===== src/rtl/cmp_mon_pkg.sv =====
// Shared encodings for the comparator streak monitor: leader state and event classes.
// Event codes reuse the state encoding so a leader maps straight onto its event code.
package cmp_mon_pkg;

  typedef enum logic [1:0] {
    ST_IDLE = 2'b00,
    ST_A    = 2'b01,
    ST_B    = 2'b10,
    ST_EQ   = 2'b11
  } state_e;

  localparam logic [1:0] EVT_A  = ST_A;
  localparam logic [1:0] EVT_B  = ST_B;
  localparam logic [1:0] EVT_EQ = ST_EQ;

endpackage


===== src/rtl/sat_counter.sv =====
// Saturating up-counter with synchronous clear; holds at all-ones instead of wrapping.
module sat_counter #(
  parameter int WIDTH = 8
) (
  input  logic             clk,
  input  logic             clr,
  input  logic             inc,
  output logic [WIDTH-1:0] cnt
);

  localparam logic [WIDTH-1:0] CNT_MAX = {WIDTH{1'b1}};
  localparam logic [WIDTH-1:0] CNT_ONE = {{(WIDTH-1){1'b0}}, 1'b1};

  logic [WIDTH-1:0] r_cnt;

  // Count register: clear wins, increment stops at the top value
  always_ff @(posedge clk) begin
    if (clr) begin
      r_cnt <= '0;
    end else if (inc && (r_cnt != CNT_MAX)) begin
      r_cnt <= r_cnt + CNT_ONE;
    end else begin
      r_cnt <= r_cnt;
    end
  end

  assign cnt = r_cnt;

endmodule


===== src/rtl/cmp_streak_monitor.sv =====
// Registers comparator flags into a leader FSM, run-length counter, tallies and a one-entry
// event register. Optional macro CMP_MON_ERR_CHECK_EN rejects non-one-hot samples and flags err.
module cmp_streak_monitor
  import cmp_mon_pkg::*;
#(
  parameter int CNT_W     = 8,
  parameter int STREAK_W  = 4,
  parameter int STREAK_TH = 4
) (
  input  logic                clk,
  input  logic                rst,
  input  logic                in_valid,
  input  logic                out_a,
  input  logic                out_b,
  input  logic                out_eq,
  output logic                evt_valid,
  input  logic                evt_ready,
  output logic [1:0]          evt_code,
  output logic [STREAK_W-1:0] evt_len,
  output logic [CNT_W-1:0]    win_a,
  output logic [CNT_W-1:0]    win_b,
  output logic [CNT_W-1:0]    tie_cnt,
  output logic [1:0]          state,
  output logic                evt_ovf,
  output logic                err
);

  localparam logic [STREAK_W-1:0] STREAK_MAX = {STREAK_W{1'b1}};
  localparam logic [STREAK_W-1:0] STREAK_ONE = {{(STREAK_W-1){1'b0}}, 1'b1};
  localparam logic [STREAK_W-1:0] TH         = STREAK_TH[STREAK_W-1:0];

  state_e              r_state;
  state_e              w_state_nxt;
  state_e              w_cls;
  logic [STREAK_W-1:0] r_streak;
  logic [STREAK_W-1:0] w_streak_nxt;
  logic                w_legal;
  logic                w_new_run;
  logic                w_fire;
  logic                w_load;
  logic                w_drop;
  logic                r_evt_valid;
  logic [1:0]          r_evt_code;
  logic [STREAK_W-1:0] r_evt_len;
  logic                r_evt_ovf;

`ifdef CMP_MON_ERR_CHECK_EN
  logic                w_bad;
  logic                r_err;

  // Strict decode: only exactly one flag counts, anything else is an error sample
  always_comb begin
    w_legal = 1'b0;
    w_bad   = 1'b0;
    w_cls   = ST_IDLE;
    if (in_valid) begin
      case ({out_a, out_b, out_eq})
        3'b100:  begin w_legal = 1'b1; w_cls = ST_A;  end
        3'b010:  begin w_legal = 1'b1; w_cls = ST_B;  end
        3'b001:  begin w_legal = 1'b1; w_cls = ST_EQ; end
        default: w_bad = 1'b1;
      endcase
    end else begin
      w_legal = 1'b0;
    end
  end

  // Sticky error flag
  always_ff @(posedge clk) begin
    if (rst) begin
      r_err <= 1'b0;
    end else if (w_bad) begin
      r_err <= 1'b1;
    end else begin
      r_err <= r_err;
    end
  end

  assign err = r_err;
`else
  // Lenient decode: priority EQ > A > B, zero-hot ignored
  always_comb begin
    w_legal = 1'b0;
    w_cls   = ST_IDLE;
    if (in_valid) begin
      if (out_eq) begin
        w_legal = 1'b1; w_cls = ST_EQ;
      end else if (out_a) begin
        w_legal = 1'b1; w_cls = ST_A;
      end else if (out_b) begin
        w_legal = 1'b1; w_cls = ST_B;
      end else begin
        w_legal = 1'b0;
      end
    end else begin
      w_legal = 1'b0;
    end
  end

  assign err = 1'b0;
`endif

  // Leader state and run-length register
  always_ff @(posedge clk) begin
    if (rst) begin
      r_state  <= ST_IDLE;
      r_streak <= '0;
    end else begin
      r_state  <= w_state_nxt;
      r_streak <= w_streak_nxt;
    end
  end

  // Next leader / run length from a legal sample
  always_comb begin
    w_state_nxt  = r_state;
    w_streak_nxt = r_streak;
    w_new_run    = 1'b0;
    if (w_legal) begin
      if (w_cls == r_state) begin
        if (r_streak != STREAK_MAX) begin
          w_streak_nxt = r_streak + STREAK_ONE;
        end else begin
          w_streak_nxt = r_streak;
        end
      end else begin
        w_state_nxt  = w_cls;
        w_streak_nxt = STREAK_ONE;
        w_new_run    = 1'b1;
      end
    end else begin
      w_state_nxt = r_state;
    end
  end

  // A saturated run that sits on the threshold must not re-fire, hence the r_streak guard
  always_comb begin
    w_fire = w_legal && (w_streak_nxt == TH) && (w_new_run || (r_streak != TH));
    w_load = 1'b0;
    w_drop = 1'b0;
    if (w_fire) begin
      if (!r_evt_valid || evt_ready) begin
        w_load = 1'b1;
      end else begin
        w_drop = 1'b1;
      end
    end else begin
      w_load = 1'b0;
    end
  end

  // One-entry event register with sticky overflow
  always_ff @(posedge clk) begin
    if (rst) begin
      r_evt_valid <= 1'b0;
      r_evt_code  <= 2'b00;
      r_evt_len   <= '0;
      r_evt_ovf   <= 1'b0;
    end else begin
      if (w_load) begin
        r_evt_valid <= 1'b1;
        r_evt_code  <= w_cls;
        r_evt_len   <= w_streak_nxt;
      end else if (r_evt_valid && evt_ready) begin
        r_evt_valid <= 1'b0;
      end else begin
        r_evt_valid <= r_evt_valid;
      end
      if (w_drop) begin
        r_evt_ovf <= 1'b1;
      end else begin
        r_evt_ovf <= r_evt_ovf;
      end
    end
  end

  sat_counter #(.WIDTH(CNT_W)) u_win_a (
    .clk (clk), .clr (rst), .inc (w_legal && (w_cls == ST_A)),  .cnt (win_a)
  );
  sat_counter #(.WIDTH(CNT_W)) u_win_b (
    .clk (clk), .clr (rst), .inc (w_legal && (w_cls == ST_B)),  .cnt (win_b)
  );
  sat_counter #(.WIDTH(CNT_W)) u_tie (
    .clk (clk), .clr (rst), .inc (w_legal && (w_cls == ST_EQ)), .cnt (tie_cnt)
  );

  assign state     = r_state;
  assign evt_valid = r_evt_valid;
  assign evt_code  = r_evt_code;
  assign evt_len   = r_evt_len;
  assign evt_ovf   = r_evt_ovf;

endmodule


===== config.mk =====
export PLATFORM = asap7
export DESIGN_NAME = cmp_streak_monitor
export DESIGN_NICKNAME = d
export VERILOG_FILES = /design/src/rtl/cmp_mon_pkg.sv /design/src/rtl/sat_counter.sv /design/src/rtl/cmp_streak_monitor.sv
export SDC_FILE = /design/constraint.sdc
export NUM_CORES = 1
export LEC_CHECK = 0
export BUFFER_PORTS_ARGS = -buffer_cell BUFx4_ASAP7_75t_R
export CELL_PAD_IN_SITES_DETAIL_PLACEMENT = 1
export CELL_PAD_IN_SITES_GLOBAL_PLACEMENT = 1
export CORE_MARGIN = 1
export CORE_UTILIZATION = 39
export CORNER = TC
export CTS_CLUSTER_DIAMETER = 10
export CTS_CLUSTER_SIZE = 10
export DETAILED_ROUTE_END_ITERATION = 10
export GPL_ROUTABILITY_DRIVEN = 0
export PLACE_DENSITY_LB_ADDON = 0.1
export SYNTH_ARGS = -nofsm -noshare
export SYNTH_HDL_FRONTEND = slang
export SYNTH_HIERARCHICAL = 1
export SYNTH_MINIMUM_KEEP_SIZE = 0
export SYNTH_SLANG_ARGS = --single-unit

===== constraint.sdc =====
# times in ps, capacitances in fF
create_clock -name clk -period 205 [get_ports clk]
set_clock_uncertainty 5 [all_clocks]
set_input_delay 10.25 -clock clk [delete_from_list [all_inputs] [get_ports clk]]
set_output_delay 10.25 -clock clk [all_outputs]
set_load 1 [all_outputs]

; After elaboration in Yosys (flattened, before gate mapping)
; Index checks and enable logic that the tools add are counted.
[word_totals]
regBits = 38
latchBits = 0
ram_bits = 0
mem_bits_ro = 0
out_inout_bits = 35
memories = 0
[op_classes]
n_addsub = 4
mul = 0
div = 0
n_lt_le_gt_ge = 0
eq_ne = 10
n_shift = 0
mux = 19
bitwise = 1
n_reduce_logical = 14
[op_table]
columns = op, n
row1 = $add 8x1->8 const B, 3
row2 = $ne 8x8->1 const B, 3
row3 = $mux 1, 12
row4 = $mux 4, 3
row5 = $logic_and 1x1->1, 9
row6 = $mux 2, 4
row7 = $add 4x1->4 const B, 1
row8 = $eq 2x2->1 const B, 2
row9 = $eq 4x3->1 const B, 1
row10 = $ne 4x3->1 const B, 1
row11 = $ne 4x4->1 const B, 1
row12 = $eq 2x1->1 const B, 1
row13 = $eq 2x2->1, 1
row14 = $logic_or 1x1->1, 2
row15 = $reduce_and 2->1, 1
row16 = $reduce_bool 2->1, 1
row17 = $logic_not 1->1, 1
row18 = $not 1->1, 1

; Depth between registers and ports, before layout
; Gate-level depths: netlist (run 1).
[depth]
word_depth = 12
depth_mapped = 6
depth_no_buf = 6

; Hierarchy
; Netlist (run 1), hierarchy kept.
[modules_own_cells]
columns = module, n_inst, cells_each, area_each_um2, seq_area_each_um2
row1 = sat_counter, 3, 45, 5.584, 2.333
row2 = cmp_streak_monitor, 1, 84, 10.279, 4.082

; Least setup slack after synthesis (run 1)
; Ideal clock, no wire load.
[synth_timing]
path_type = register to register
start = register u_tie.r_cnt[3], in the netlist u_tie/cnt[3]
end = register u_tie.r_cnt[6], in the netlist u_tie/cnt[6]
setup_time_ps = 6.8
arrival_time_ps = 215.2
setup_slack_ps = -22.0
stages_incl_launch_ff = 5
n_path_buf = 0
period_less_slack_ps = 227.0
cell_sequence = DFFHQNx1 > OR3x1 > OR4x1 > OR3x1 > OA211x2
[synth_via]
elab_chain_len = 2
elab_cells_between_ends = 3
classes_between = add/sub: 1 / eq/ne: 1 / reduce/logical: 1
[synth_rtl]
columns = element, line_no
row1 = "start, declared", sat_counter.sv:14  ; logic [WIDTH-1:0] r_cnt;
row2 = "start signal, assigned", sat_counter.sv:21  ; r_cnt <= r_cnt + CNT_ONE;
row3 = "start signal, assigned", sat_counter.sv:23  ; r_cnt <= r_cnt;
row4 = branches (longest 2 deep; another with $add 8x1->8), --
; Parallel ways; which one is timed is not known.
; A chain may end at the register's enable or synchronous reset.

; Final worst setup path (run 1)
[layout_timing]
start = register u_tie.r_cnt[4], in the netlist u_tie/cnt[4]
end = register u_tie.r_cnt[6], in the netlist u_tie/cnt[6]
; Same word-level chain as after synthesis.

==> reports/results.ini, run 1 <==
[detailed_routing]
detail_route.wl_per_cell_microns = 1.52
ant_nets = 0
first_pass_iters = 3
route.detailed.drc = 0
finalWirelength_microns = 584
via_per_inst = 5.89
num_vias = 2254
drt_iter0_drc = 66

[final_layout]
drive_gt1_frac = 0.477
insertedDiodeCount = 0
layout.area.seq_sq_um = 11.1
nets = 330
multi_input_area_sq_um = 13.6
area_growth_pct = 44.1
layout.cells.non_filler = 383
fillers = 540

[global_routing]
grt_pass1_wl_microns = 978
grt_max_degree = 12
grt_pass1_vias = 2222
grt_overflow = 0
grt_usage = 0.0691

[worst_hold_path]
hold_class = in2reg

[clock_network]
cts_max_level = 2
numCtsBuffers = 5
cts.sinks = 38
cts.clk_slew.worst_paths_ps = 34
cts_max_path_buffers = 2
ctsRootBufferMaster = BUFx2
clk_latency_ps = 52
cts_tree = built

[synth]
avgSynthCellArea_sq_um = 0.123
syn_nets = 226
synth_area_leaders = DFFHQNx1 41%, INVx1 7.0%, NOR2x1 5.8%, AOI211x1 5.2%, OA211x2 5.2%
ys.warnings.count = 35
synth-seq-cells = 38
synthCells = 219
synth.cell_area_sq_um = 27.0
seq_area_frac_synth = 0.410
yosysTopAreaCell = DFFHQNx1
yosysUniqueCellTypes = 25
synth_top_area_frac = 0.410

[sta]
post-route-period-util = 1.09
setup_ws_ps = -18.3
worst_pin_slew_ps = 47.0
grt_setup_unrepaired = yes
finalSetupViolations = 22
hold_viol = 0
fmaxAchievable_ghz = 4.48
drv_slew = 0
setup-tns-final_ps = -185
period_minus_slack_ps = 223
maxSlewHeadroom = 0.853

[die]
die_w_microns = 10.3
die_h_microns = 10.3
core_sq_um = 66.9
initial_core_util = 0.404
dieArea_sq_um = 107
pin_count = 42
rows = 30

[critical_path]
critPathMaxFanout = 4
cp-start-kind = flop
cp.required_ps = 250
endpoint_kind = flop
worst-setup-path-type = reg2reg
worstPathArrival_ps = 268

[power]
vdd_drop_max_mv = 2.93
leakagePower_uw = 0.0441
powerDensity_mw_per_mm2 = 9540

[status]
failed_checks = setup timing
status = finished, violations left

[job]
drv_cap = 0

[placed_design]
dp.cells = 360
pre_cts_slack_ps = -29.1
detailed_place_hpwl_microns = 446
io_buffer_count = 40

area by class of cell:
class / count / area share
multi-input cells: 127 / 0.349
flip-flops and latches: 38 / 0.284
repair buffers: 105 / 0.254
inverters: 45 / 0.0535
well taps: 60 / 0.0449
clock buffers: 7 / 0.0131
tie cells: 1 / 0.00112
routing by layer:
metal	routed length [microns]	track usage
M7	0	0
M6	0	0
M5	25	0.0245
M4	22	0.0213
M3	277	0.135
M2	259	0.154
through the flow:
stage               hold WS (ps)  total power (uW)   util  cell area (sq um)
global placement            41.1               274  0.550               36.8
global route                7.58               384  0.582               39.0
floorplan                -0.0409               255      -               27.3
finish                      9.62               372  0.582               39.0
CTS                         8.73               374  0.581               38.9
detailed placement          43.1               275  0.550               36.8
path summary, 6_finish.rpt:
path | startpoint | to | cells after the start | slack [ps]
hold reg to reg | evt_ovf | evt_ovf | 1 | 48
hold / removal | rst | u_tie/cnt[3] | 4 | 10
setup reg to reg | u_tie/cnt[4] | u_tie/cnt[6] | 4 | -18
setup / recovery | u_tie/cnt[4] | u_tie/cnt[6] | 4 | -18
repair_timing:
action / 4_1_cts / 5_1_grt
setup endpoints to repair: 25 / 35
endpoints found under the hold margin: 12 / 0
resized for setup: 7 / 10
pin swaps: 20 / 21
hold buffers: 6 / 0
setup buffers: 10 / 6
layout by cell type (no fill, tap or decap):
master	Yosys	final
OAI21x1	7	7
NOR2x1	18	18
DFFHQNx1	38	38
BUFx3	0	57
NAND2x1	5	3
NAND2x2	0	2
OR2x4	1	1
AND4x1	7	5
AND2x2	9	9
AO21x1	10	9
BUFx6f	1	3
AOI21x1	7	7
BUFx4f	0	3
XNOR2x2	3	3
BUFx2	7	13
OR4x1	13	13
OA211x2	12	12
OAI22x1	1	1
AO21x2	1	2
AND5x1	2	1
BUFx4	0	36
AOI211x1	8	8
OR3x1	10	9
OR2x2	1	1
OA21x2	1	1
INVx1	43	38
AND5x2	0	1
INVx3	0	1
AND4x2	0	2
TIELOx1	1	1
OR3x2	0	1
AND3x1	11	11
INVx2	2	6
cell families after synthesis:
group / after synthesis / share of synthesized area
flip-flops: 38 / 0.410
AND/OR/NAND/NOR: 77 / 0.263
AO/OA/AOI/OAI: 47 / 0.209
other: 1 / 0.00162
XOR/XNOR: 3 / 0.0178
buffers and inverters: 53 / 0.0982
registers in the layout (all words and copies together) (netlist names):
signal and count:
evt_code 2, evt_ovf 1, evt_valid 1, r_streak 4, u_win_b/cnt 8, u_tie/cnt 8, evt_len 4, u_win_a/cnt 8
state 2
worst max-delay path: stages (launching register included):
cell and delay (ps):
DFFHQNx1 67, OR3x1 34, OR4x1 45, OR3x1 36, OA211x2 33
power breakdown:
group          leakage (uW)  switching, uW  internal [uW]
combinational        0.0352           22.0           22.5
clock              0.000477           68.5           34.5
sequential          0.00835           3.12            221
synthesized netlist by cell type:
cell and number:
AND5x1 2, OAI21x1 7, INVx1 43, OA211x2 12
OR2x4 1, NAND2x1 5, INVx2 2, AOI211x1 8
OR4x1 13, OR3x1 10, AOI21x1 7, TIELOx1 1
DFFHQNx1 38, XNOR2x2 3, AND2x2 9, OAI22x1 1
OR2x2 1, AO21x2 1, AO21x1 10, AND3x1 11
BUFx6f 1, NOR2x1 18, OA21x2 1, BUFx2 7
AND4x1 7
(Power assumes the default switching activity.)
==> run 2: changes to the inputs <==
Settings changed: CORE_UTILIZATION 39 to 40, CTS_BUF_LIST set to BUFx4_ASAP7_75t_R BUFx8_ASAP7_75t_R, SYNTH_HIERARCHICAL 1 to not set, SYNTH_MINIMUM_KEEP_SIZE 0 to not set.
==> run 2 against run 1 <==
- the run still ends with setup timing unresolved
- sequential power about the same
- count of clock-buffer cells in the layout fell by 2
- combinational power rose by 4.9%
- register-to-register slack got worse by 7 ps
- setup slack got worse by 7.0 ps
- synthesized cell count is 3.2% lower
- first-iteration DRC count fell by 61%
- maximum frequency shrank 3.0%
- wire length fell by 2.1%
- utilization increased by 1.7 points
- critical path depth increased by 1
- critical path type unchanged
- largest cell class unchanged
==> reports/results.ini, run 2 <==
[sta]
drv_slew = 0  ; unchanged
grt_setup_unrepaired = yes
finalSetupViolations = 28  ; +27%
period_minus_slack_ps = 230  ; +6.97 ps
worst_pin_slew_ps = 54.0  ; +7.00 ps
post-route-period-util = 1.12  ; +0.0340
hold_viol = 0  ; unchanged
setup_ws_ps = -25.3  ; -6.97 ps
maxSlewHeadroom = 0.831  ; -0.0219
fmaxAchievable_ghz = 4.34  ; -3.0%
holdWs_ps = 4.63  ; -4.99 ps

[final_layout]
area_growth_pct = 43.0
fin_util = 0.599  ; +0.0173
insertedDiodeCount = 0  ; unchanged
final_cell_mix = 46 x BUFx3, 43 x BUFx4, 41 x INVx1
drive_gt1_frac = 0.487  ; +0.0101
final_common_cell = BUFx3
nets = 313  ; -5.2%

[power]
vdd_drop_max_mv = 3.10  ; +6.0%
switchingPower_uw = 93.9  ; +0.37%
seq_power_share = 0.578  ; -0.025
leakagePower_uw = 0.0429  ; -2.7%
power.total_uw = 387  ; +4.1%
clkPwrFrac = 0.301  ; +0.024
powerDensity_mw_per_mm2 = 10200  ; +7.4%
netSwitchingFraction = 0.243  ; -0.00912
pwr-share-comb = 0.121  ; about the same
internal_power_uw = 293  ; +5.4%

[synth]
yosysTopAreaCell = DFFHQNx1
synth.cell_area_sq_um = 26.4  ; -2.3%
syn_nets = 219  ; -3.1%
synth-main-ff-cell = DFFHQNx1
ys_async_sr_fraction = 0  ; unchanged
synthCells = 212  ; -3.2%
avgSynthCellArea_sq_um = 0.125  ; +0.91%
synth-seq-cells = 38  ; unchanged
synth_area_leaders = DFFHQNx1 42%, INVx1 7.1%, NOR2x1 5.0%, AND3x1 4.3%, AOI211x1 4.0%
synth_most_common_cell = INVx1
yosysUniqueCellTypes = 28  ; +12%
synth_commonest_cells = 43 x INVx1, 38 x DFFHQNx1, 15 x NOR2x1, 13 x AND3x1, 10 x OR3x1
seq_area_frac_synth = 0.420  ; +0.00973
synth_top_area_frac = 0.420  ; +0.00973
ys.warnings.count = 1  ; -97%

[die]
initial_core_util = 0.419  ; +0.0152
pin_count = 42  ; unchanged
die_w_microns = 10.1  ; -1.9%
dieArea_sq_um = 102  ; -3.9%
core_sq_um = 63.0  ; -5.9%
rows = 29  ; -3.3%
die_h_microns = 10.1  ; -1.9%

[status]
status = finished, violations left
failed_checks = setup timing

[critical_path]
critPathMaxFanout = 5  ; +1
path_cells = OR4x1 -> OR3x1 -> OR3x1 -> XNOR2x1 -> AND2x4
worstPathArrival_ps = 272  ; +4 ps
cp.required_ps = 247  ; -3 ps
worst-setup-path-type = reg2reg
endpoint_kind = flop
cp-start-kind = flop
max_stage_delay_ps = 56  ; -12 ps
crit_top_cell = OR3x1
cp_slowest_cell = DFFHQNx1

[clock_network]
ctsRootBufferMaster = BUFx4
cts_tree = built
numCtsBuffers = 5  ; unchanged
cts_max_path_buffers = 2  ; unchanged
clk_latency_ps = 55  ; +3 ps
cts.clk_slew.worst_paths_ps = 22  ; -11 ps
cts.sinks = 38  ; unchanged
cts_max_level = 2  ; unchanged

[global_routing]
grt_overflow = 0  ; unchanged
grt_usage = 0.0717  ; +0.00261
grt_pass1_wl_microns = 943  ; -3.6%
grt_pass1_vias = 2154  ; -3.1%
grt_max_degree = 14  ; +2

[placed_design]
io_buffer_count = 40  ; unchanged
detailed_place_hpwl_microns = 459  ; +2.8%

[detailed_routing]
first_pass_iters = 3  ; unchanged
num_vias = 2099  ; -6.9%
drt_iter0_drc = 26  ; -61%
drt-m2-wl_microns = 222  ; -14%
via_per_inst = 5.77  ; -2.0%
m4RoutedLength_microns = 43  ; +95%
m3_length_microns = 288  ; +4.0%
finalWirelength_microns = 572  ; -2.1%
detail_route.wl_per_cell_microns = 1.57  ; +3.1%
ant_nets = 0  ; unchanged
route.detailed.drc = 0  ; unchanged

[job]
drv_cap = 0  ; unchanged

[worst_hold_path]
hold_class = in2reg

run 2: changes by cell type in the layout (fill, tap and decap cells not counted), moves of 5 or more:
cell	change
AO21x1	-5
BUFx2	-11
BUFx3	-11
BUFx4	+7
NAND2x1	+6
OA21x2	+6
OAI21x1	-5
OR2x2	+5
OR4x1	-5
run 2: worst paths after layout:
check | slack, ps | start | cells past startpoint | to
setup / recovery | -25 | u_win_b.cnt[3] | 5 | u_win_b.cnt[5]
hold / removal | 5 | out_a | 3 | state[1]
setup reg to reg | -25 | u_win_b.cnt[3] | 5 | u_win_b.cnt[5]
hold reg to reg | 50 | evt_len[3] | 1 | evt_len[3]
run 2: power groups by stage:
stage	logic, uW	clock network [uW]	registers, uW
floorplan	21.7	0	234
global placement	42.6	0	233
detailed placement	42.9	0	233
CTS	46.5	119	224
global route	49.1	124	224
finish	46.7	116	224
run 2: metrics by stage:
step | setup WS, ps | setup TNS [ps] | instances | instance area [sq um]
finish | -25.3 | -327 | 364 | 37.8
CTS | -25.0 | -317 | 363 | 37.2
detailed placement | -35.4 | -495 | 346 | 35.6
floorplan | -34.8 | -382 | 212 | 26.6
global route | -33.7 | -517 | 364 | 37.8
global placement | -31.1 | -426 | 346 | 35.6
run 2: repair_timing:
action	4_1_cts	5_1_grt
setup buffers	8	2
hold buffers	2	0
gates resized for setup	4	13
pin swaps	27	12
hold endpoints to repair	9	0
setup endpoints to repair	26	31
run 2: kinds of logic (layout without fill, tap and decap cells):
| group | Yosys count | after routing | synth area share |
|---|---|---|---|
| buf+inv | 53 | 147 | 0.103 |
| other cells | 1 | 1 | 0.00166 |
| compound gates | 33 | 33 | 0.150 |
| flops | 38 | 38 | 0.420 |
| simple gates | 81 | 81 | 0.288 |
| xor+xnor | 6 | 6 | 0.0375 |
run 2: cell type report:
cell class	instances	area (sq um)
clock buffer	5	0.510
clock inverter	2	0.117
fill	493	25.2
inverter	46	2.10
multi-input combinational	120	13.0
sequential	38	11.1
tap	58	1.69
tie	1	0.0437
timing repair buffer	94	9.19
run 2: routing by layer:
metal  vias to the layer above  part of all wire  global-route usage
M1                         875                 -                   -
M2                        1119              0.39               0.144
M3                          80              0.50               0.153
M4                          25             0.075              0.0304
M5                           0             0.028              0.0182
M6                           0                 0                   0
M7                           -                 0                   0
run 2: critical path: cells and delay by family (launching register included):
| family | cells | cell delay [ps] |
|---|---|---|
| and+or+nand+nor | 4 | 145 |
| xor gates and xnor gates | 1 | 16 |
| DFF | 1 | 56 |
